This run uses the IHP SG13G2 PDK with a modified .lib file. The gates' delay, capacitance and power values were changed, so the results differ from those of the original IHP SG13G2. The other PDK files (.lef, .gds, wire RC) are unchanged.

File: src/rtl/tcp_pkg.sv
// Shared definitions for the TCP session sequencer: flag masks, state encodings,
// reply-request record and default port/sequence constants.
package tcp_pkg;

    localparam logic [5:0] TCP_FIN = 6'b00_0001;
    localparam logic [5:0] TCP_SYN = 6'b00_0010;
    localparam logic [5:0] TCP_RST = 6'b00_0100;
    localparam logic [5:0] TCP_PSH = 6'b00_1000;
    localparam logic [5:0] TCP_ACK = 6'b01_0000;
    localparam logic [5:0] TCP_URG = 6'b10_0000;

    localparam logic [15:0] LOCAL_PORT_DEFAULT = 16'd9000;
    localparam logic [31:0] ISS_DEFAULT        = 32'h0000_1000;

    typedef enum logic [2:0] {
        ST_CLOSED   = 3'd0,
        ST_LISTEN   = 3'd1,
        ST_SYN_RCVD = 3'd2,
        ST_ESTAB    = 3'd3,
        ST_LAST_ACK = 3'd4
    } sess_state_e;

    typedef struct packed {
        logic [5:0]  flags;
        logic [31:0] seq;
        logic [31:0] ack;
        logic [15:0] port;
    } tx_req_t;

    function automatic logic has_flag(input logic [5:0] flags, input logic [5:0] mask);
        return |(flags & mask);
    endfunction

endpackage

File: src/rtl/tcp_session_timer.sv
// Idle timer for the half-open/half-closed states: clears on load, counts while run,
// and holds at LIMIT-1 so a late expiry is never lost to wrap-around.
module tcp_session_timer #(
    parameter int unsigned LIMIT = 32'd1000000
) (
    input  logic clk,
    input  logic rst_n,
    input  logic load,
    input  logic run,
    output logic expired
);

    localparam int W = $clog2(LIMIT) + 1;
    localparam logic [W-1:0] LAST = W'(LIMIT - 32'd1);

    logic [W-1:0] cnt_q;
    logic [W-1:0] cnt_d;

    // Next count: load wins over counting; saturate at the expiry value.
    always_comb begin
        cnt_d = cnt_q;
        if (load) begin
            cnt_d = '0;
        end else if (run && (cnt_q != LAST)) begin
            cnt_d = cnt_q + W'(1);
        end else begin
            cnt_d = cnt_q;
        end
    end

    // Counter register.
    always_ff @(posedge clk or negedge rst_n) begin
        if (!rst_n) begin
            cnt_q <= '0;
        end else begin
            cnt_q <= cnt_d;
        end
    end

    assign expired = (cnt_q == LAST);

endmodule

File: src/rtl/tcp_session_ctrl.sv
// Single-connection passive-open TCP sequencer: tracks snd_nxt/rcv_nxt, issues reply
// header requests through a one-entry valid/ready slot and flags in-order payload.
module tcp_session_ctrl
    import tcp_pkg::*;
#(
    parameter logic [15:0] LOCAL_PORT     = LOCAL_PORT_DEFAULT,
    parameter logic [31:0] ISS            = ISS_DEFAULT,
    parameter int unsigned TIMEOUT_CYCLES = 32'd1000000,
    parameter int unsigned CNT_W          = 32'd16
) (
    input  logic             clk,
    input  logic             rst_n,
    input  logic             cfg_listen,
    input  logic             rx_valid,
    input  logic [5:0]       rx_flags,
    input  logic [15:0]      rx_src_port,
    input  logic [15:0]      rx_dst_port,
    input  logic [31:0]      rx_seq,
    input  logic [31:0]      rx_ack,
    input  logic [15:0]      rx_payload_len,
    output logic             tx_req_valid,
    input  logic             tx_req_ready,
    output logic [5:0]       tx_flags,
    output logic [31:0]      tx_seq,
    output logic [31:0]      tx_ack,
    output logic [15:0]      tx_dst_port,
    output logic             payload_accept,
    output logic [2:0]       sess_state,
    output logic [CNT_W-1:0] drop_cnt
);

    sess_state_e      state_q, state_d;
    logic [31:0]      snd_nxt_q, snd_nxt_d;
    logic [31:0]      rcv_nxt_q, rcv_nxt_d;
    logic [15:0]      peer_q, peer_d;
    logic [CNT_W-1:0] drop_q, drop_d;
    logic             accept_q, accept_d;
    logic             req_valid_q, req_valid_d;
    tx_req_t          req_q, req_d;

    logic        slot_busy_s, port_ok_s, in_order_s, ack_ok_s;
    logic        reject_s, reply_en_s;
    tx_req_t     reply_s;
    logic [31:0] len_s;
    logic        timer_load_s, timer_run_s, timer_expired_s;

    function automatic logic [CNT_W-1:0] sat_inc(input logic [CNT_W-1:0] v);
        return (&v) ? v : v + CNT_W'(1);
    endfunction

    assign timer_run_s  = (state_q == ST_SYN_RCVD) || (state_q == ST_LAST_ACK);
    assign timer_load_s = (state_d != state_q) &&
                          ((state_d == ST_SYN_RCVD) || (state_d == ST_LAST_ACK));

    tcp_session_timer #(.LIMIT(TIMEOUT_CYCLES)) u_timer (
        .clk     (clk),
        .rst_n   (rst_n),
        .load    (timer_load_s),
        .run     (timer_run_s),
        .expired (timer_expired_s)
    );

    // Segment processing, reply generation and next-state selection.
    always_comb begin
        state_d     = state_q;
        snd_nxt_d   = snd_nxt_q;
        rcv_nxt_d   = rcv_nxt_q;
        peer_d      = peer_q;
        drop_d      = drop_q;
        accept_d    = 1'b0;
        req_d       = req_q;
        slot_busy_s = req_valid_q && !tx_req_ready;
        req_valid_d = slot_busy_s;
        reject_s    = 1'b0;
        reply_en_s  = 1'b0;
        reply_s     = '0;
        len_s       = {16'h0000, rx_payload_len};
        in_order_s  = (rx_seq == rcv_nxt_q);
        ack_ok_s    = has_flag(rx_flags, TCP_ACK) && (rx_ack == snd_nxt_q);
        port_ok_s   = (rx_dst_port == LOCAL_PORT) &&
                      ((state_q == ST_LISTEN) || (rx_src_port == peer_q));

        case (state_q)
            ST_CLOSED: begin
                if (cfg_listen) begin
                    state_d = ST_LISTEN;
                end else begin
                    state_d = ST_CLOSED;
                end
            end
            default: begin
                if (!cfg_listen && !slot_busy_s) begin
                    state_d = ST_CLOSED;
                end else if (rx_valid) begin
                    if (slot_busy_s || !port_ok_s) begin
                        reject_s = 1'b1;
                    end else begin
                        case (state_q)
                            ST_LISTEN: begin
                                if (has_flag(rx_flags, TCP_SYN) &&
                                    !has_flag(rx_flags, TCP_ACK | TCP_RST)) begin
                                    peer_d     = rx_src_port;
                                    rcv_nxt_d  = rx_seq + 32'd1;
                                    snd_nxt_d  = ISS + 32'd1;
                                    reply_en_s = 1'b1;
                                    reply_s    = '{TCP_SYN | TCP_ACK, ISS, rx_seq + 32'd1, rx_src_port};
                                    state_d    = ST_SYN_RCVD;
                                end else begin
                                    reject_s = 1'b1;
                                end
                            end
                            ST_SYN_RCVD: begin
                                if (has_flag(rx_flags, TCP_RST)) begin
                                    state_d = ST_LISTEN;
                                end else if (ack_ok_s) begin
                                    state_d = ST_ESTAB;
                                end else if (has_flag(rx_flags, TCP_ACK)) begin
                                    reply_en_s = 1'b1;
                                    reply_s    = '{TCP_RST, rx_ack, rcv_nxt_q, peer_q};
                                end else begin
                                    reject_s = 1'b1;
                                end
                            end
                            ST_ESTAB: begin
                                if (has_flag(rx_flags, TCP_RST)) begin
                                    state_d = ST_LISTEN;
                                end else if (has_flag(rx_flags, TCP_SYN)) begin
                                    reply_en_s = 1'b1;
                                    reply_s    = '{TCP_RST, snd_nxt_q, rcv_nxt_q, peer_q};
                                    state_d    = ST_LISTEN;
                                end else if (!in_order_s) begin
                                    // Out-of-order: re-advertise rcv_nxt, payload discarded.
                                    reply_en_s = 1'b1;
                                    reply_s    = '{TCP_ACK, snd_nxt_q, rcv_nxt_q, peer_q};
                                    reject_s   = 1'b1;
                                end else if (has_flag(rx_flags, TCP_FIN)) begin
                                    accept_d   = (rx_payload_len != 16'd0);
                                    rcv_nxt_d  = rcv_nxt_q + len_s + 32'd1;
                                    snd_nxt_d  = snd_nxt_q + 32'd1;
                                    reply_en_s = 1'b1;
                                    reply_s    = '{TCP_FIN | TCP_ACK, snd_nxt_q,
                                                   rcv_nxt_q + len_s + 32'd1, peer_q};
                                    state_d    = ST_LAST_ACK;
                                end else if (rx_payload_len != 16'd0) begin
                                    accept_d   = 1'b1;
                                    rcv_nxt_d  = rcv_nxt_q + len_s;
                                    reply_en_s = 1'b1;
                                    reply_s    = '{TCP_ACK, snd_nxt_q, rcv_nxt_q + len_s, peer_q};
                                end else begin
                                    reply_en_s = 1'b0;
                                end
                            end
                            ST_LAST_ACK: begin
                                if (has_flag(rx_flags, TCP_RST) || ack_ok_s) begin
                                    state_d = ST_LISTEN;
                                end else begin
                                    reject_s = 1'b1;
                                end
                            end
                            default: begin
                                state_d = ST_CLOSED;
                            end
                        endcase
                    end
                end else if (timer_run_s && timer_expired_s) begin
                    state_d = ST_LISTEN;
                end else begin
                    state_d = state_q;
                end
            end
        endcase

        if (reject_s) begin
            drop_d = sat_inc(drop_q);
        end else begin
            drop_d = drop_q;
        end

        if (reply_en_s) begin
            req_valid_d = 1'b1;
            req_d       = reply_s;
        end else begin
            req_d = req_q;
        end

        // Any (re-)entry into LISTEN forgets the previous connection.
        if (state_d == ST_LISTEN) begin
            snd_nxt_d = ISS;
            rcv_nxt_d = 32'd0;
            peer_d    = 16'd0;
        end else begin
            peer_d = peer_d;
        end
    end

    // Session state, sequence tracking and reply slot registers.
    always_ff @(posedge clk or negedge rst_n) begin
        if (!rst_n) begin
            state_q     <= ST_CLOSED;
            snd_nxt_q   <= ISS;
            rcv_nxt_q   <= 32'd0;
            peer_q      <= 16'd0;
            drop_q      <= '0;
            accept_q    <= 1'b0;
            req_valid_q <= 1'b0;
            req_q       <= '0;
        end else begin
            state_q     <= state_d;
            snd_nxt_q   <= snd_nxt_d;
            rcv_nxt_q   <= rcv_nxt_d;
            peer_q      <= peer_d;
            drop_q      <= drop_d;
            accept_q    <= accept_d;
            req_valid_q <= req_valid_d;
            req_q       <= req_d;
        end
    end

    assign tx_req_valid   = req_valid_q;
    assign tx_flags       = req_q.flags;
    assign tx_seq         = req_q.seq;
    assign tx_ack         = req_q.ack;
    assign tx_dst_port    = req_q.port;
    assign payload_accept = accept_q;
    assign sess_state     = state_q;
    assign drop_cnt       = drop_q;

endmodule
File: config.mk
export PLATFORM = ihp-sg13g2
export DESIGN_NAME = tcp_session_ctrl
export DESIGN_NICKNAME = d
export VERILOG_FILES = /design/src/rtl/tcp_pkg.sv /design/src/rtl/tcp_session_timer.sv /design/src/rtl/tcp_session_ctrl.sv
export SDC_FILE = /design/constraint.sdc
export NUM_CORES = 1
export LEC_CHECK = 0
export ABC_AREA = 1
export BUFFER_PORTS_ARGS = -buffer_cell sg13g2_buf_2
export CELL_PAD_IN_SITES_DETAIL_PLACEMENT = 0
export CELL_PAD_IN_SITES_GLOBAL_PLACEMENT = 2
export CORE_MARGIN = 20
export CORE_UTILIZATION = 30
export CTS_CLUSTER_DIAMETER = 200
export DETAILED_ROUTE_END_ITERATION = 16
export HOLD_SLACK_MARGIN = 0.05
export LIB_FILES = /design/modified/sg13g2_stdcell_typ_1p20V_25C.lib
export MAX_ROUTING_LAYER = Metal4
export PLACE_DENSITY_LB_ADDON = 0.12
export SETUP_SLACK_MARGIN = 0.05
export SYNTH_ARGS = -nofsm -noshare
export SYNTH_HDL_FRONTEND = slang
export SYNTH_SLANG_ARGS = --single-unit
File: constraint.sdc
create_clock -name clk -period 5 [get_ports clk]
set_input_delay 0 -clock clk [delete_from_list [all_inputs] [get_ports clk]]
set_output_delay 0 -clock clk [all_outputs]
set_load 0.01 [all_outputs]
File: ihp-sg13g2_excerpts/config.mk
# Excerpt of ihp-sg13g2/config.mk
# A value set with ?= is a default, which the design's own settings replace.
export DONT_USE_CELLS += \
sg13g2_lgcp_1 \
sg13g2_sighold \
sg13g2_slgcp_1 \
sg13g2_dfrbp_2
export IO_PLACER_V ?= Metal2
export IO_PLACER_H ?= Metal3
export CORE_MARGIN ?= 17.5
export PLACE_DENSITY ?= 0.65
export MIN_ROUTING_LAYER    ?= Metal2
export MAX_ROUTING_LAYER    ?= Metal5
File: ihp-sg13g2_excerpts/tech.lef
# Excerpt of ihp-sg13g2/lef/sg13g2_tech.lef
LAYER Metal1
  TYPE ROUTING ;
  DIRECTION HORIZONTAL ;
  PITCH 0.42 ;
  WIDTH 0.16 ;
END Metal1
LAYER Metal2
  TYPE ROUTING ;
  DIRECTION VERTICAL ;
  PITCH 0.48 ;
  WIDTH 0.20 ;
END Metal2
LAYER Metal3
  TYPE ROUTING ;
  DIRECTION HORIZONTAL ;
  PITCH 0.42 ;
  WIDTH 0.20 ;
END Metal3
LAYER Metal4
  TYPE ROUTING ;
  DIRECTION VERTICAL ;
  PITCH 0.48 ;
  WIDTH 0.20 ;
END Metal4
LAYER Metal5
  TYPE ROUTING ;
  DIRECTION HORIZONTAL ;
  PITCH 0.42 ;
  WIDTH 0.20 ;
END Metal5
# Excerpt of ihp-sg13g2/lef/sg13g2_stdcell.lef
SITE CoreSite
  CLASS CORE ;
  SIZE 0.48 BY 3.78 ;
END CoreSite
File: ihp-sg13g2_excerpts/setRC.tcl
# Excerpt of ihp-sg13g2/setRC.tcl
# Resistance in kohm and capacitance in pF, per um of wire. Final timing uses extracted values instead.
set_layer_rc -layer Metal2 -resistance 2.53519E-03 -capacitance 1.69121E-04
set_layer_rc -layer Metal3 -resistance 1.54329E-03 -capacitance 1.82832E-04
set_layer_rc -layer Metal4 -resistance 6.31424E-04 -capacitance 1.66454E-04
set_layer_rc -layer Metal5 -resistance 6.84051E-04 -capacitance 8.57431E-05
set_wire_rc -signal -resistance 2.07259E-03 -capacitance 1.73072E-04
set_wire_rc -clock -resistance 2.48603E-03 -capacitance 1.44812E-04
File: ihp-sg13g2_excerpts/modified/cells.lib
/* modified .lib: these are not the original PDK's values */
/* Excerpt of the modified library that the flow read. Cells: for some kinds of gate, the type with
   the most instances after synthesis of run 1. It also covers part of the worst setup path after
   synthesis of run 1. Delay tables are given for some arcs of that path, cut to the rows and
   columns near its slews and loads. The other tables are samples, cut to their first index points.
   Other cells, attributes and tables are omitted. */
/* /design/modified/sg13g2_stdcell_typ_1p20V_25C.lib (modified) */
library (sg13g2_stdcell_typ_1p20V_25C) {
  delay_model : table_lookup;
  capacitive_load_unit (1,pf);
  leakage_power_unit : "1pW";
  time_unit : "1ns";
  voltage_unit : "1V";
  nom_voltage : 1.2;
  power_lut_template (POWER_7x7ds1) {
    variable_1 : input_transition_time;
    variable_2 : total_output_net_capacitance;
  }
  lu_table_template (TIMING_DELAY_7x7ds1) {
    variable_1 : input_net_transition;
    variable_2 : total_output_net_capacitance;
  }
  power_lut_template (passive_POWER_7x1ds1) {
    variable_1 : input_transition_time;
  }
  cell (sg13g2_a21oi_1) {
    area : 9.072;
    cell_leakage_power : 80.1339;
    pin (Y) {
      direction : "output";
      function : "!((A1*A2)+B1)";
      timing () {
        related_pin : "A1";
        timing_sense : negative_unate;
        timing_type : combinational;
        cell_rise (TIMING_DELAY_7x7ds1) {
          index_1 ("0.0186, 0.0966");
          index_2 ("0.001, 0.0234");
          values ( \
            "0.0741181, 0.282351", \
            "0.114784, 0.333636" \
          );
        }
      }
    }
    pin (A1) {
      direction : "input";
      capacitance : 0.00319476;
      rise_capacitance : 0.00316508;
      fall_capacitance : 0.00322444;
    }
    pin (A2) {
      direction : "input";
      capacitance : 0.00323246;
      rise_capacitance : 0.00328157;
      fall_capacitance : 0.00318335;
    }
    pin (B1) {
      direction : "input";
      capacitance : 0.00305099;
      rise_capacitance : 0.00312573;
      fall_capacitance : 0.00297626;
    }
  }
  cell (sg13g2_and2_1) {
    area : 9.072;
    cell_leakage_power : 75.6855;
    pin (X) {
      direction : "output";
      function : "(A*B)";
      timing () {
        related_pin : "A";
        timing_sense : positive_unate;
        timing_type : combinational;
        cell_rise (TIMING_DELAY_7x7ds1) {
          index_1 ("0.0186, 0.0966");
          index_2 ("0.001, 0.0234");
          values ( \
            "0.0696124, 0.141836", \
            "0.103412, 0.176657" \
          );
        }
      }
    }
    pin (A) {
      direction : "input";
      capacitance : 0.00284767;
      rise_capacitance : 0.00284969;
      fall_capacitance : 0.00284563;
    }
    pin (B) {
      direction : "input";
      capacitance : 0.00284045;
      rise_capacitance : 0.00290024;
      fall_capacitance : 0.00278067;
    }
  }
  cell (sg13g2_buf_1) {
    area : 7.2576;
    cell_leakage_power : 55.1585;
    pin (X) {
      direction : "output";
      function : "A";
    }
    pin (A) {
      direction : "input";
      capacitance : 0.0026029;
      rise_capacitance : 0.00263664;
      fall_capacitance : 0.00256916;
    }
  }
  cell (sg13g2_buf_8) {
    area : 23.5872;
    pin (X) {
      direction : "output";
      function : "A";
      timing () {
        related_pin : "A";
        timing_sense : positive_unate;
        timing_type : combinational;
        cell_fall (TIMING_DELAY_7x7ds1) {
          index_1 ("0.0186, 0.0966");
          index_2 ("0.001, 0.1872");
          values ( \
            "0.075649, 0.154301", \
            "0.120238, 0.200341" \
          );
        }
      }
    }
    pin (A) {
      direction : "input";
      capacitance : 0.00985065;
      rise_capacitance : 0.0100152;
      fall_capacitance : 0.00968613;
    }
  }
  cell (sg13g2_dfrbpq_1) {
    area : 48.9888;
    cell_leakage_power : 183.786;
    pin (Q) {
      direction : "output";
      function : "IQ";
      timing () {
        related_pin : "CLK";
        timing_sense : non_unate;
        timing_type : rising_edge;
        cell_fall (TIMING_DELAY_7x7ds1) {
          index_1 ("0.0186, 0.0966");
          index_2 ("0.001, 0.0234");
          values ( \
            "0.146571, 0.198662", \
            "0.182299, 0.23451" \
          );
        }
      }
    }
    pin (CLK) {
      direction : "input";
      capacitance : 0.00307434;
      rise_capacitance : 0.00329598;
      fall_capacitance : 0.00281577;
      internal_power () {
        rise_power (passive_POWER_7x1ds1) {
          index_1 ("0.0186, 0.0966, 0.174");
          values ( \
            "0.0118201, 0.0114067, 0.011435" \
          );
        }
      }
    }
    pin (D) {
      direction : "input";
      capacitance : 0.00157578;
      rise_capacitance : 0.00156458;
      fall_capacitance : 0.00158699;
    }
    pin (RESET_B) {
      direction : "input";
      capacitance : 0.00564619;
      rise_capacitance : 0.00565721;
      fall_capacitance : 0.005637;
    }
    ff (IQ,IQN) {
      clear : "RESET_B'";
      clocked_on : "CLK";
      next_state : "D";
    }
  }
  cell (sg13g2_inv_1) {
    area : 5.4432;
    cell_leakage_power : 37.1719;
    pin (Y) {
      direction : "output";
      function : "!(A)";
      timing () {
        related_pin : "A";
        timing_sense : negative_unate;
        timing_type : combinational;
        cell_rise (TIMING_DELAY_7x7ds1) {
          index_1 ("0.0186, 0.0966");
          index_2 ("0.001, 0.0234, 0.039");
          values ( \
            "0.0331092, 0.136684, 0.206301", \
            "0.0641318, 0.20508, 0.277471" \
          );
        }
      }
      internal_power () {
        related_pin : "A";
        rise_power (POWER_7x7ds1) {
          index_1 ("0.0186, 0.0966, 0.174");
          index_2 ("0.001, 0.0234");
          values ( \
            "0.00159429, 0.00205016", \
            "0.00159382, 0.00179639", \
            "0.00178647, 0.00173791" \
          );
        }
      }
    }
    pin (A) {
      direction : "input";
      capacitance : 0.00352696;
      rise_capacitance : 0.00359062;
      fall_capacitance : 0.00346332;
    }
  }
  cell (sg13g2_nand2_1) {
    area : 7.2576;
    cell_leakage_power : 38.9979;
    pin (Y) {
      direction : "output";
      function : "!(A*B)";
    }
    pin (A) {
      direction : "input";
      capacitance : 0.00297251;
      rise_capacitance : 0.00301547;
      fall_capacitance : 0.00292955;
    }
    pin (B) {
      direction : "input";
      capacitance : 0.00306746;
      rise_capacitance : 0.00318891;
      fall_capacitance : 0.00294601;
    }
  }
  cell (sg13g2_nand3_1) {
    area : 9.072;
    pin (Y) {
      direction : "output";
      function : "!(A*B*C)";
      timing () {
        related_pin : "A";
        timing_sense : negative_unate;
        timing_type : combinational;
        cell_fall (TIMING_DELAY_7x7ds1) {
          index_1 ("0.0186, 0.0966, 0.174");
          index_2 ("0.001, 0.0234");
          values ( \
            "0.0720445, 0.295599", \
            "0.11385, 0.356013", \
            "0.140438, 0.41382" \
          );
        }
      }
    }
    pin (A) {
      direction : "input";
      capacitance : 0.00296616;
      rise_capacitance : 0.00300321;
      fall_capacitance : 0.00292911;
    }
    pin (B) {
      direction : "input";
      capacitance : 0.00309977;
      rise_capacitance : 0.00320836;
      fall_capacitance : 0.00299119;
    }
    pin (C) {
      direction : "input";
      capacitance : 0.00306855;
      rise_capacitance : 0.00319326;
      fall_capacitance : 0.00294383;
    }
  }
  cell (sg13g2_nor2_1) {
    area : 7.2576;
    cell_leakage_power : 56.388;
    pin (Y) {
      direction : "output";
      function : "!(A+B)";
      internal_power () {
        related_pin : "B";
        rise_power (POWER_7x7ds1) {
          index_1 ("0.0186, 0.0966, 0.174");
          index_2 ("0.001, 0.0234, 0.039");
          values ( \
            "0.0019538, 0.00231924, 0.00232143", \
            "0.00188083, 0.00209769, 0.00212875", \
            "0.00201561, 0.00207834, 0.00209499" \
          );
        }
      }
    }
    pin (A) {
      direction : "input";
      capacitance : 0.00340556;
      rise_capacitance : 0.00337364;
      fall_capacitance : 0.00343748;
    }
    pin (B) {
      direction : "input";
      capacitance : 0.00326935;
      rise_capacitance : 0.0033519;
      fall_capacitance : 0.00318678;
    }
  }
  cell (sg13g2_nor2_2) {
    area : 10.8864;
    pin (Y) {
      direction : "output";
      function : "!(A+B)";
      timing () {
        related_pin : "B";
        timing_sense : negative_unate;
        timing_type : combinational;
        cell_rise (TIMING_DELAY_7x7ds1) {
          index_1 ("0.0186, 0.0966, 0.174, 0.3294");
          index_2 ("0.001, 0.0234");
          values ( \
            "0.0298185, 0.0953445", \
            "0.0495215, 0.127912", \
            "0.0596602, 0.155148", \
            "0.0737207, 0.196797" \
          );
        }
      }
    }
    pin (A) {
      direction : "input";
      capacitance : 0.00649972;
      rise_capacitance : 0.00644851;
      fall_capacitance : 0.00655092;
    }
    pin (B) {
      direction : "input";
      capacitance : 0.00627684;
      rise_capacitance : 0.00644125;
      fall_capacitance : 0.00611241;
    }
  }
  cell (sg13g2_nor3_2) {
    area : 16.3296;
    pin (Y) {
      direction : "output";
      function : "!(A+B+C)";
      timing () {
        related_pin : "C";
        timing_sense : negative_unate;
        timing_type : combinational;
        cell_rise (TIMING_DELAY_7x7ds1) {
          index_1 ("0.0966, 0.174, 0.3294");
          index_2 ("0.001, 0.0468");
          values ( \
            "0.0667463, 0.271525", \
            "0.0804395, 0.30091", \
            "0.0992525, 0.357896" \
          );
        }
      }
    }
    pin (A) {
      direction : "input";
      capacitance : 0.00645085;
      rise_capacitance : 0.00637718;
      fall_capacitance : 0.00652453;
    }
    pin (B) {
      direction : "input";
      capacitance : 0.00644202;
      rise_capacitance : 0.00644017;
      fall_capacitance : 0.00644385;
    }
    pin (C) {
      direction : "input";
      capacitance : 0.00624047;
      rise_capacitance : 0.00643233;
      fall_capacitance : 0.0060486;
    }
  }
  cell (sg13g2_o21ai_1) {
    area : 9.072;
    cell_leakage_power : 65.8528;
    pin (Y) {
      direction : "output";
      function : "!((A1+A2)*B1)";
      timing () {
        related_pin : "A1";
        timing_sense : negative_unate;
        timing_type : combinational;
        cell_rise (TIMING_DELAY_7x7ds1) {
          index_1 ("0.0186, 0.0966");
          index_2 ("0.001, 0.0234, 0.039");
          values ( \
            "0.0862255, 0.288479, 0.426969", \
            "0.122999, 0.330281, 0.469137" \
          );
        }
      }
    }
    pin (A1) {
      direction : "input";
      capacitance : 0.00404586;
      rise_capacitance : 0.00415702;
      fall_capacitance : 0.0039347;
    }
    pin (A2) {
      direction : "input";
      capacitance : 0.00400872;
      rise_capacitance : 0.00423305;
      fall_capacitance : 0.00378439;
    }
    pin (B1) {
      direction : "input";
      capacitance : 0.00385156;
      rise_capacitance : 0.00395954;
      fall_capacitance : 0.00374357;
    }
  }
  cell (sg13g2_or2_1) {
    area : 9.072;
    cell_leakage_power : 66.6391;
    pin (X) {
      direction : "output";
      function : "(A+B)";
      timing () {
        related_pin : "A";
        timing_sense : positive_unate;
        timing_type : combinational;
        cell_rise (TIMING_DELAY_7x7ds1) {
          index_1 ("0.0186, 0.0966, 0.174");
          index_2 ("0.001, 0.0234, 0.039");
          values ( \
            "0.0879321, 0.190852, 0.258607", \
            "0.145907, 0.249644, 0.317482", \
            "0.183295, 0.288388, 0.356162" \
          );
        }
      }
    }
    pin (A) {
      direction : "input";
      capacitance : 0.003555;
      rise_capacitance : 0.00354139;
      fall_capacitance : 0.00356859;
    }
    pin (B) {
      direction : "input";
      capacitance : 0.00330785;
      rise_capacitance : 0.0033825;
      fall_capacitance : 0.00323319;
    }
  }
  cell (sg13g2_tielo) {
    area : 7.2576;
    cell_leakage_power : 32.9734;
    pin (L_LO) {
      direction : "output";
      function : "0";
    }
  }
  cell (sg13g2_xor2_1) {
    area : 14.5152;
    cell_leakage_power : 64.686;
    pin (X) {
      direction : "output";
      function : "(A^B)";
      timing () {
        related_pin : "A";
        timing_sense : non_unate;
        timing_type : combinational;
        cell_rise (TIMING_DELAY_7x7ds1) {
          index_1 ("0.0186, 0.0966");
          index_2 ("0.001, 0.0234, 0.039");
          values ( \
            "0.0816294, 0.265027, 0.390636", \
            "0.121402, 0.311036, 0.437054" \
          );
        }
      }
    }
    pin (A) {
      direction : "input";
      capacitance : 0.00574527;
      rise_capacitance : 0.00581365;
      fall_capacitance : 0.00567688;
    }
    pin (B) {
      direction : "input";
      capacitance : 0.00513561;
      rise_capacitance : 0.00521677;
      fall_capacitance : 0.00505445;
    }
  }
}
(results with the modified .lib)
; ---- Cells and area after synthesis of run 1, for the excerpt's cell types
[synth_cells_by_type]
columns = cell, count, total_area_um2
row1 = nor2_1, 476, 3454.6
row2 = inv_1, 370, 2014.0
row3 = dfrbpq_1, 206, 10091.7
row4 = a21oi_1, 156, 1415.2
row5 = buf_1, 115, 834.6
row6 = nand2_1, 62, 450.0
row7 = o21ai_1, 40, 362.9
row8 = xor2_1, 35, 508.0
row9 = nor3_2, 26, 424.6
row10 = nand3_1, 17, 154.2
row11 = nor2_2, 16, 174.2
row12 = and2_1, 16, 145.2
row13 = buf_8, 5, 117.9
row14 = or2_1, 1, 9.1
row15 = tielo, 1, 7.3
row16 = other types (17), 593, 6242.9
row17 = all cells, 2135, 26406.3

; ---- Cell delays on the worst setup path before layout of run 1
; Ideal clock, no wire load.
[synth_path_start]
path_kind = register -> register
launch_clock_arrival_ns = 0.0000
[synth_arcs]
columns = cell, pins, edge_in_out, input_slew_ns, fanout, load_pF, arc_delay_ns, t_out_ns
row1 = dfrbpq_1, CLK to Q, rise to fall, 0.0000, 1, 0.0097, 0.1582, 0.1582
row2 = buf_8, A to X, fall to fall, 0.0374, 5, 0.0178, 0.0935, 0.2518
row3 = nor2b_2, B_N to Y, fall to fall, 0.0275, 1, 0.0097, 0.0822, 0.3340
row4 = buf_8, A to X, fall to fall, 0.0317, 5, 0.0230, 0.0924, 0.4264
row5 = nor3_2, B to Y, fall to rise, 0.0296, 5, 0.0198, 0.1464, 0.5728
row6 = nor3_1, C to Y, rise to fall, 0.1558, 3, 0.0133, 0.1014, 0.6741
row7 = nor3_2, B to Y, fall to rise, 0.0714, 3, 0.0098, 0.1162, 0.7903
row8 = nor2b_2, B_N to Y, rise to rise, 0.0977, 3, 0.0129, 0.1460, 0.9364
row9 = nand2_2, B to Y, rise to fall, 0.0731, 2, 0.0100, 0.1174, 1.0538
row10 = nor2_2, A to Y, fall to rise, 0.0796, 3, 0.0129, 0.0923, 1.1461
row11 = nand2_2, B to Y, rise to fall, 0.0728, 2, 0.0100, 0.1172, 1.2633
row12 = nor2_2, A to Y, fall to rise, 0.0824, 3, 0.0129, 0.0932, 1.3565
row13 = (+6 left out), -, -, -, -, -, -, -
row14 = nor3_2, C to Y, fall to rise, 0.1091, 4, 0.0152, 0.1330, 2.2902
row15 = nand2_2, A to Y, rise to fall, 0.1346, 2, 0.0092, 0.1286, 2.4188
row16 = nor3_2, C to Y, fall to rise, 0.0966, 4, 0.0157, 0.1326, 2.5513
row17 = nand2_2, A to Y, rise to fall, 0.1362, 4, 0.0182, 0.1721, 2.7234
row18 = nor2_2, B to Y, fall to rise, 0.1366, 4, 0.0156, 0.1116, 2.8350
row19 = nand3_1, A to Y, rise to fall, 0.0953, 2, 0.0126, 0.2379, 3.0729
row20 = nor3_2, B to Y, fall to rise, 0.2289, 2, 0.0064, 0.1321, 3.2050
row21 = nor2b_2, B_N to Y, rise to rise, 0.0961, 2, 0.0098, 0.1367, 3.3416
row22 = nor2_1, B to Y, rise to fall, 0.0695, 1, 0.0062, 0.0495, 3.3911
row23 = nor2b_2, A to Y, fall to rise, 0.0430, 1, 0.0065, 0.0520, 3.4431
row24 = nor2b_2, A to Y, rise to fall, 0.0472, 1, 0.0061, 0.0331, 3.4762
row25 = nor2_2, B to Y, fall to rise, 0.0270, 1, 0.0016, 0.0336, 3.5098
[synth_path_end]
arrival_ns = 3.5098
required_time_ns = 4.8879
setup_slack_ns = 1.3781

(results with the modified .lib)
==> results of run 1 <==
[power groups by stage]
stage                     sequential (uW)  combinational [uW]  clock [uW]
after floorplan                      2450                 165           0
after global placement               2450                 332           0
after detailed placement             2450                 331           0
after CTS                            2430                 351        1640
after global routing                 2430                 387        1700
final                                2430                 346        1620
[synth_stat cells]
cell | count | share of area, %
sg13g2_nor2_1 | 476 | 13
sg13g2_dfrbpq_1 | 206 | 38
sg13g2_a21oi_1 | 156 | 5.4
sg13g2_nand3b_1 | 3 | 0.14
sg13g2_buf_2 | 13 | 0.45
sg13g2_nand2b_1 | 12 | 0.41
sg13g2_nand2_1 | 62 | 1.7
sg13g2_inv_2 | 9 | 0.25
sg13g2_xor2_1 | 35 | 1.9
sg13g2_nand3_1 | 17 | 0.58
sg13g2_nor2_2 | 16 | 0.66
sg13g2_nand2_2 | 24 | 0.99
sg13g2_nor4_1 | 25 | 1.0
sg13g2_o21ai_1 | 40 | 1.4
sg13g2_nor2b_1 | 84 | 2.9
sg13g2_buf_8 | 5 | 0.45
sg13g2_nor3_2 | 26 | 1.6
sg13g2_nor2b_2 | 17 | 0.82
sg13g2_tielo | 1 | 0.027
sg13g2_a221oi_1 | 35 | 1.9
sg13g2_and4_1 | 6 | 0.33
sg13g2_and2_1 | 16 | 0.55
sg13g2_xnor2_1 | 30 | 1.6
sg13g2_buf_1 | 115 | 3.2
sg13g2_and3_1 | 9 | 0.43
sg13g2_inv_1 | 370 | 7.6
sg13g2_buf_4 | 4 | 0.22
sg13g2_nor4_2 | 4 | 0.33
sg13g2_nor3_1 | 191 | 6.6
sg13g2_nand4_1 | 18 | 0.74
sg13g2_a22oi_1 | 109 | 4.5
sg13g2_or2_1 | 1 | 0.034
[layer usage]
layer	vias up	track usage [%]
Metal1	7655	-
Metal2	6649	21.1
Metal3	185	14.4
Metal4	0	0.0525
Metal5	-	-
[kinds of logic after synthesis]
family,count (synthesis)
compound gates,340
xor+xnor,65
buf+inv,516
flops,206
other cells,1
simple gates,1007
[worst max-delay path: cells and delay by family (launching register included)]
family                 cells  cell delay (ns)
AOI/OAI and AO/OA          1             0.19
DFF                        1             0.27
and+or+nand+nor           24             3.46
buffers and inverters      4             0.32
[sequential cells by signal, indices dropped and copies added (netlist names)]
| name | cells |
|---|---|
| sess_state | 3 |
| drop_cnt | 16 |
| u_timer.cnt_q | 21 |
| tx_flags | 4 |
| tx_req_valid | 1 |
| tx_ack | 32 |
| rcv_nxt_q | 32 |
| tx_dst_port | 16 |
| peer_q | 16 |
| tx_seq | 32 |
| snd_nxt_q | 32 |
| payload_accept | 1 |
[path summary, 6_finish.rpt]
| path | cells after the start | start | end |
|---|---|---|---|
| min in group asynchronous | 2 | rst_n | snd_nxt_q[21] |
| worst min-delay path | 3 | rx_ack[10] | tx_seq[10] |
| worst max register to register | 29 | snd_nxt_q[0] | snd_nxt_q[31] |
| max in group asynchronous | 6 | rst_n | u_timer.cnt_q[7] |
| worst max-delay path | 29 | snd_nxt_q[0] | snd_nxt_q[31] |
| worst min register to register | 2 | tx_ack[21] | tx_ack[21] |
[stage by stage]
stage | instances | instance area (um^2) | setup WS, ns
global route | 2443 | 30500 | 0.0511
global placement | 2369 | 28400 | 0.442
detailed placement | 2369 | 28400 | 0.488
floorplan | 2136 | 26400 | 1.38
CTS | 2440 | 30500 | 0.446
finish | 2443 | 30500 | 0.611
[layout make-up]
class / count / area share (%)
Clock inverter: 1 / 0.0238
Inverter: 379 / 6.82
Multi-Input combinational cell: 1412 / 42.9
Clock buffer: 33 / 4.90
Tie cell: 2 / 0.0476
Sequential cell: 206 / 33.1
Timing Repair Buffer: 410 / 12.2
[repair_timing]
| action | in CTS | in global routing |
|---|---|---|
| endpoints found under the hold margin | 49 | 0 |
| setup buffers | 0 | 3 |
| setup endpoints to repair | 0 | 25 |
| resized for setup | 0 | 2 |
| hold buffers | 37 | 0 |
==> parameters.txt, run 1 <==
Parameter                              Value

Place
  Count of buffers inserted at the top-level ports    225
  Gpl congestion    0.657
  DP HPWL    between 60,000 and 70,000 um

Critical path
  Kind of start point of the critical path    flip-flop
  Largest fanout on the critical path    6
  Slowest cell on the critical path    sg13g2_dfrbpq_1
  Required time of the critical path    roughly 5.2 ns
  Slowest Stage Delay on Critical Path    roughly 0.27 ns
  Class of the most critical setup path    reg2reg
  Worst setup EP type    flip-flop
  Worst reg2reg setup slack    0.61 ns
  Arrival time worst endpoint    about 4.6 ns

Final layout
  Area taken by flip-flops and latches    ~0.010 mm^2
  Area of the multi-input gates    0.0131 mm^2
  Util after Layout    35.4%
  Highest-count cells in the layout ignoring fill and taps    sg13g2_nor2_1 (476), sg13g2_inv_1 (369), sg13g2_buf_2 (227)
  Total inserted antenna cells    0
  Fill cells    5,850
  Nets    2,565
  Most common cell after layout, fill and taps aside    sg13g2_nor2_1
  Syn-to-layout area delta    15.6%
  Ratio of cells with drive above 1 in the final layout    between 10% and 20%

Drt
  Detailed-route wire length    77,200 um
  Total number of vias    14,500
  Average wire per cell in the routed design    31.6 um
  Highest metal layer used by the detailed router    Metal4
  Number of search-and-repair iterations in the first detailed-routing pass    4
  Metal3 wire length    35,200 um
  Antenna Violating Nets Remaining    0
  Wire length the detailed router placed on Metal2    around 41,000 um
  Routed vias/inst    5.93
  DR WL Metal4    approximately 1400 um
  DRC violation total after the first TritonRoute iteration    just under 600
  Residual DRC    0

Floorplan
  Number of top-level pins    230
  Die area    0.113 mm^2
  Die W    337 um
  Core Region    0.0862 mm^2
  Placement Rows    77
  Number of tapcells    0
  Height of the die    337 um
  Initial Utilization    a little under a third

Timing
  Fin Clk Skew    0.0178 ns
  Final cycle utilization of the critical path    87.8%
  Final sum of negative setup slack    0 ns
  Max-fanout violation count    0
  Relative slew slack    80.5%
  Setup repair after global routing missed its margin    no
  Number of failing setup endpoints in the final timing report    0
  Final hold violation count    0
  Hold WS    0.0931 ns
  Fin crit period    4.39 ns
  Number of max-slew violations in the final report    0
  Actual slew at the worst max-slew pin    slightly below 0.5 ns
  Upper clock frequency limit    228 MHz

Global routing
  Initial antenna violation count    0
  Remaining global-route overflow    0
  Number of global-route vias before repair    roughly 15,000
  Pin count of the biggest net entering global routing    9
  Global-route wire length before repair    around 110,000 um
  Tot GR Track Use    approximately an eighth

Pwr
  Switching power summed over all nets    815 uW
  Final Total Pwr    4390 uW
  Clock network fraction of total power    roughly 37%
  Switching Share    approximately 19%
  Fraction of power consumed by combinational cells    7.9%
  Total internal power    3580 uW
  Max VDD drop    0.00292 V
  Static Leakage    2.02 uW
  Register share of total power    55.2%
  Power density of the placed cells    144 mW/mm^2

Clock tree
  Number of H-tree levels    2
  Clock Pin Slew Worst Setup and Hold Paths    roughly 0.03 ns
  Clock tree from TritonCTS    built
  TritonCTS sink count    206
  TritonCTS buffer count    31
  Clk root buf    sg13g2_buf_16
  Max Buffers Root-to-Sink    3
  Source-to-sink clock delay at the later pin of the worst-skew pair    0.34 ns

Logic synthesis
  Portion of netlist area occupied by mux cells    0%
  Count of synthesis-stage warnings from yosys    1
  Parity-gate share of the synthesized area counting xor and xnor cells    3.57%
  Proportion of synthesized chip area in sequential cells    38.2%
  Simple-gate area share of the yosys netlist    between 30 and 40%
  Synthesized-area fraction occupied by ao, oa, aoi and oai cells    13.1%
  Cell area after synthesis    0.0264 mm^2
  Netlist cell types    32
  Dominant combinational cell family by area after synthesis    simple AND/OR/NAND/NOR gates
  Per-instance average area after synthesis    12.4 um^2
  Number of storage elements in the synthesis netlist    206
  Cells after synthesis    2,135

Run status
  Outcome    finished clean

Run
  # Max-Cap Violations    0

Hold path
  Kind of path behind the tightest hold check    in2reg
(Power assumes the default switching activity.)
==> inputs of run 2 (changes only) <==
--- a/config.mk
+++ b/config.mk
@@ -10,7 +10,7 @@
 export CELL_PAD_IN_SITES_DETAIL_PLACEMENT = 0
 export CELL_PAD_IN_SITES_GLOBAL_PLACEMENT = 2
 export CORE_MARGIN = 20
-export CORE_UTILIZATION = 30
+export CORE_UTILIZATION = 36
 export CTS_CLUSTER_DIAMETER = 200
 export DETAILED_ROUTE_END_ITERATION = 16
 export HOLD_SLACK_MARGIN = 0.05
(results with the modified .lib)
==> run 2 against run 1 <==
  * Worst setup slack got worse by 0.13 ns
  * Critical path depth fell by 9
  * Fmax fell by 2.9%
  * Die area fell by 15%
  * Wire length fell by 4.4%
  * Via count rose by 1.8%
  * Final area rose by 0.98%
  * First-iteration DRC count rose by 22%
  * Clock skew fell by 0.00089 ns
  * Power fell by 2.2%
  * Sequential power barely moved
  * Clock power fell by 7%
  * Critical path type unchanged
  * Critical endpoint is now rcv_nxt_q[17]
  * Highest routed layer unchanged
==> parameters.txt, run 2 (same netlist as run 1, synthesis figures left out) <==
Parameter                              Value

Floorplan
  Core Region    0.0715 mm^2 (-17%)
  Placement Rows    70 (-9.1%)
  Die area    0.0966 mm^2 (-15%)
  Initial Utilization    36.9% (+6.3 points)
  Height of the die    311 um (-7.7%)
  Die W    311 um (-7.7%)
  Number of top-level pins    230 (unchanged)
  Number of tapcells    0 (unchanged)

Final layout
  Highest-count cells in the layout ignoring fill and taps    sg13g2_nor2_1 (476), sg13g2_inv_1 (368), sg13g2_buf_2 (227)
  Most common cell after layout, fill and taps aside    sg13g2_nor2_1
  Total inserted antenna cells    0 (unchanged)
  Syn-to-layout area delta    16.7%
  Ratio of cells with drive above 1 in the final layout    14.6% (-0.085 points)
  Cell area after layout    0.0308 mm^2 (+0.98%)
  Nets    2,586 (+0.82%)
  Fill cells    4,689 (-20%)
  Post-Layout Cell Count    2,464 (+0.86%)

Timing
  Final setup margin    0.479 ns (-0.132 ns)
  Upper clock frequency limit    221 MHz (-2.9%)
  Max-fanout violation count    0 (unchanged)
  Final hold violation count    0 (unchanged)
  Number of max-slew violations in the final report    0 (unchanged)
  Fin Clk Skew    0.0169 ns (-0.000890 ns)
  Setup repair after global routing missed its margin    no
  Actual slew at the worst max-slew pin    0.562 ns (+0.0722 ns)
  Number of failing setup endpoints in the final timing report    0 (unchanged)
  Relative slew slack    77.6% (-2.9 points)
  Fin crit period    4.52 ns (+0.132 ns)
  Final sum of negative setup slack    0 ns (unchanged)
  Final cycle utilization of the critical path    90.4% (+2.6 points)

Pwr
  Fraction of power consumed by combinational cells    8.4% (+0.5 points)
  Final Total Pwr    4300 uW (-2.2%)
  Power density of the placed cells    139 mW/mm^2 (-3.2%)
  Max VDD drop    0.00314 V (+7.4%)
  Switching power summed over all nets    791 uW (-3.0%)
  Register share of total power    56.4% (+1.2 points)
  Switching Share    18.4% (-0.15 points)
  Total internal power    3500 uW (-2.0%)
  Clock network fraction of total power    35.2% (-1.7 points)
  Static Leakage    1.49 uW (-26%)

Clock tree
  Clock Pin Slew Worst Setup and Hold Paths    0.04 ns (about the same)
  Source-to-sink clock delay at the later pin of the worst-skew pair    0.42 ns (+0.08 ns)
  Clk root buf    sg13g2_buf_8
  Clock tree from TritonCTS    built
  Max Buffers Root-to-Sink    3 (unchanged)
  Number of buffers inserted to repair setup after CTS    0 (unchanged)
  Number of H-tree levels    2 (unchanged)
  TritonCTS buffer count    31 (unchanged)
  TritonCTS sink count    206 (unchanged)

Place
  Count of buffers inserted at the top-level ports    225 (unchanged)
  Gpl congestion    0.684 (+4.1%)
  Worst slack, placed    0.353 ns (-0.135 ns)
  Placed Area    0.0284 mm^2 (-0.10%)
  DP HPWL    60,600 um (-6.1%)
  Total instance count after detailed placement    2,365 (-0.17%)

Global routing
  Global-route wire length before repair    110,000 um (-2.1%)
  Pin count of the biggest net entering global routing    9 (unchanged)
  Initial antenna violation count    0 (unchanged)
  Tot GR Track Use    13.6% (+1.5 points)
  Remaining global-route overflow    0 (unchanged)
  Number of global-route vias before repair    15,500 (+1.6%)

Hold path
  Hold path endpoint    tx_seq[31]
  Kind of path behind the tightest hold check    in2reg
  Hold path startpoint    rx_ack[31]
  Number of cells on the worst hold path    3 (unchanged)

Run status
  Outcome    finished clean

Critical path
  Arrival time worst endpoint    4.82 ns (+0.21 ns)
  Worst reg2reg setup slack    0.48 ns (-0.13 ns)
  Largest fanout on the critical path    8 (+2)
  Worst Reg-to-Reg Cells    20 (-31%)
  Source of the worst register-to-register timing path    rcv_nxt_q[23]
  Kind of start point of the critical path    flip-flop
  Worst setup EP type    flip-flop
  Required time of the critical path    5.29 ns (+0.07 ns)
  Terminus of the critical flop-to-flop path    rcv_nxt_q[17]
  Class of the most critical setup path    reg2reg

Drt
  DRC violation total after the first TritonRoute iteration    715 (+22%)
  Average wire per cell in the routed design    30.0 um (-5.2%)
  Number of search-and-repair iterations in the first detailed-routing pass    5 (+1)
  Detailed-route wire length    73,800 um (-4.4%)
  Antenna Violating Nets Remaining    0 (unchanged)
  Routed vias/inst    5.99 (+0.97%)
  Total number of vias    14,800 (+1.8%)
  Residual DRC    0 (unchanged)

Run
  # Max-Cap Violations    0 (unchanged)
run 2: power by group through the flow:
stage                     sequential [uW]  clock, uW  combinational [uW]
after floorplan                      2450          0                 165
after global placement               2450          0                 326
after detailed placement             2450          0                 327
after CTS                            2420       1540                 362
after global routing                 2430       1600                 398
final                                2420       1510                 359
run 2: timing repair:
| item | in CTS | in global routing |
|---|---|---|
| resized for setup | 0 | 3 |
| hold endpoints to repair | 82 | 0 |
| hold buffers | 65 | 0 |
| endpoints found under the setup margin | 0 | 40 |
run 2: area by class of cell:
type	count	area [um^2]	area share (%)
clock buffers	33	1390	4.50
clock inverters	1	7.26	0.0235
tie cells	2	14.5	0.0471
inverters	379	2080	6.76
flip-flops and latches	206	10100	32.7
multi-input cells	1412	13100	42.5
repair buffers	431	4130	13.4
run 2: stage by stage:
stage	hold WS (ns)	util, %
5_1_grt	0.0927	43.1
2_1_floorplan	0.0922	-
3_3_place_gp	0.252	39.7
3_5_place_dp	0.255	39.7
6_report	0.0959	43.1
4_1_cts	0.0624	43.1
run 2: how the worst max path moves through the flow:
stage | from | endpoint | slack, ns | cells after the start
after detailed placement | snd_nxt_q[0] | snd_nxt_q[16] | 0.35 | 24
after global routing | rcv_nxt_q[0] | rcv_nxt_q[15] | 0.07 | 20
after floorplan | rcv_nxt_q[1] | tx_ack[31] | 1.38 | 29
after global placement | rcv_nxt_q[0] | rcv_nxt_q[17] | 0.47 | 20
final | rcv_nxt_q[23] | rcv_nxt_q[17] | 0.48 | 20
after CTS | rcv_nxt_q[0] | snd_nxt_q[16] | 0.31 | 21
run 2: critical path, stage by stage (launching register included):
cell,delay (ns)
sg13g2_dfrbpq_1,0.28
sg13g2_inv_1,0.30
sg13g2_a22oi_1,0.20
sg13g2_and4_1,0.22
sg13g2_nand4_1,0.20
sg13g2_or2_1,0.31
sg13g2_nor2_1,0.18
sg13g2_inv_1,0.34
sg13g2_nor2_1,0.14
sg13g2_nor4_1,0.07
sg13g2_nor3_1,0.21
sg13g2_nor2_1,0.09
sg13g2_nor2b_1,0.12
sg13g2_buf_1,0.24
sg13g2_nor2_1,0.37
sg13g2_inv_2,0.37
sg13g2_buf_1,0.25
sg13g2_buf_2,0.21
sg13g2_nor3_1,0.11
sg13g2_a21oi_1,0.10
sg13g2_inv_1,0.08
run 2: per-layer routing:
metal / global-route usage, % / wire, um / up-vias
Metal1: - / - / 7696
Metal2: 24.1 / 38600 / 6830
Metal3: 15.8 / 33100 / 230
Metal4: 0.237 / 2120 / 0
Metal5: - / 0 / -
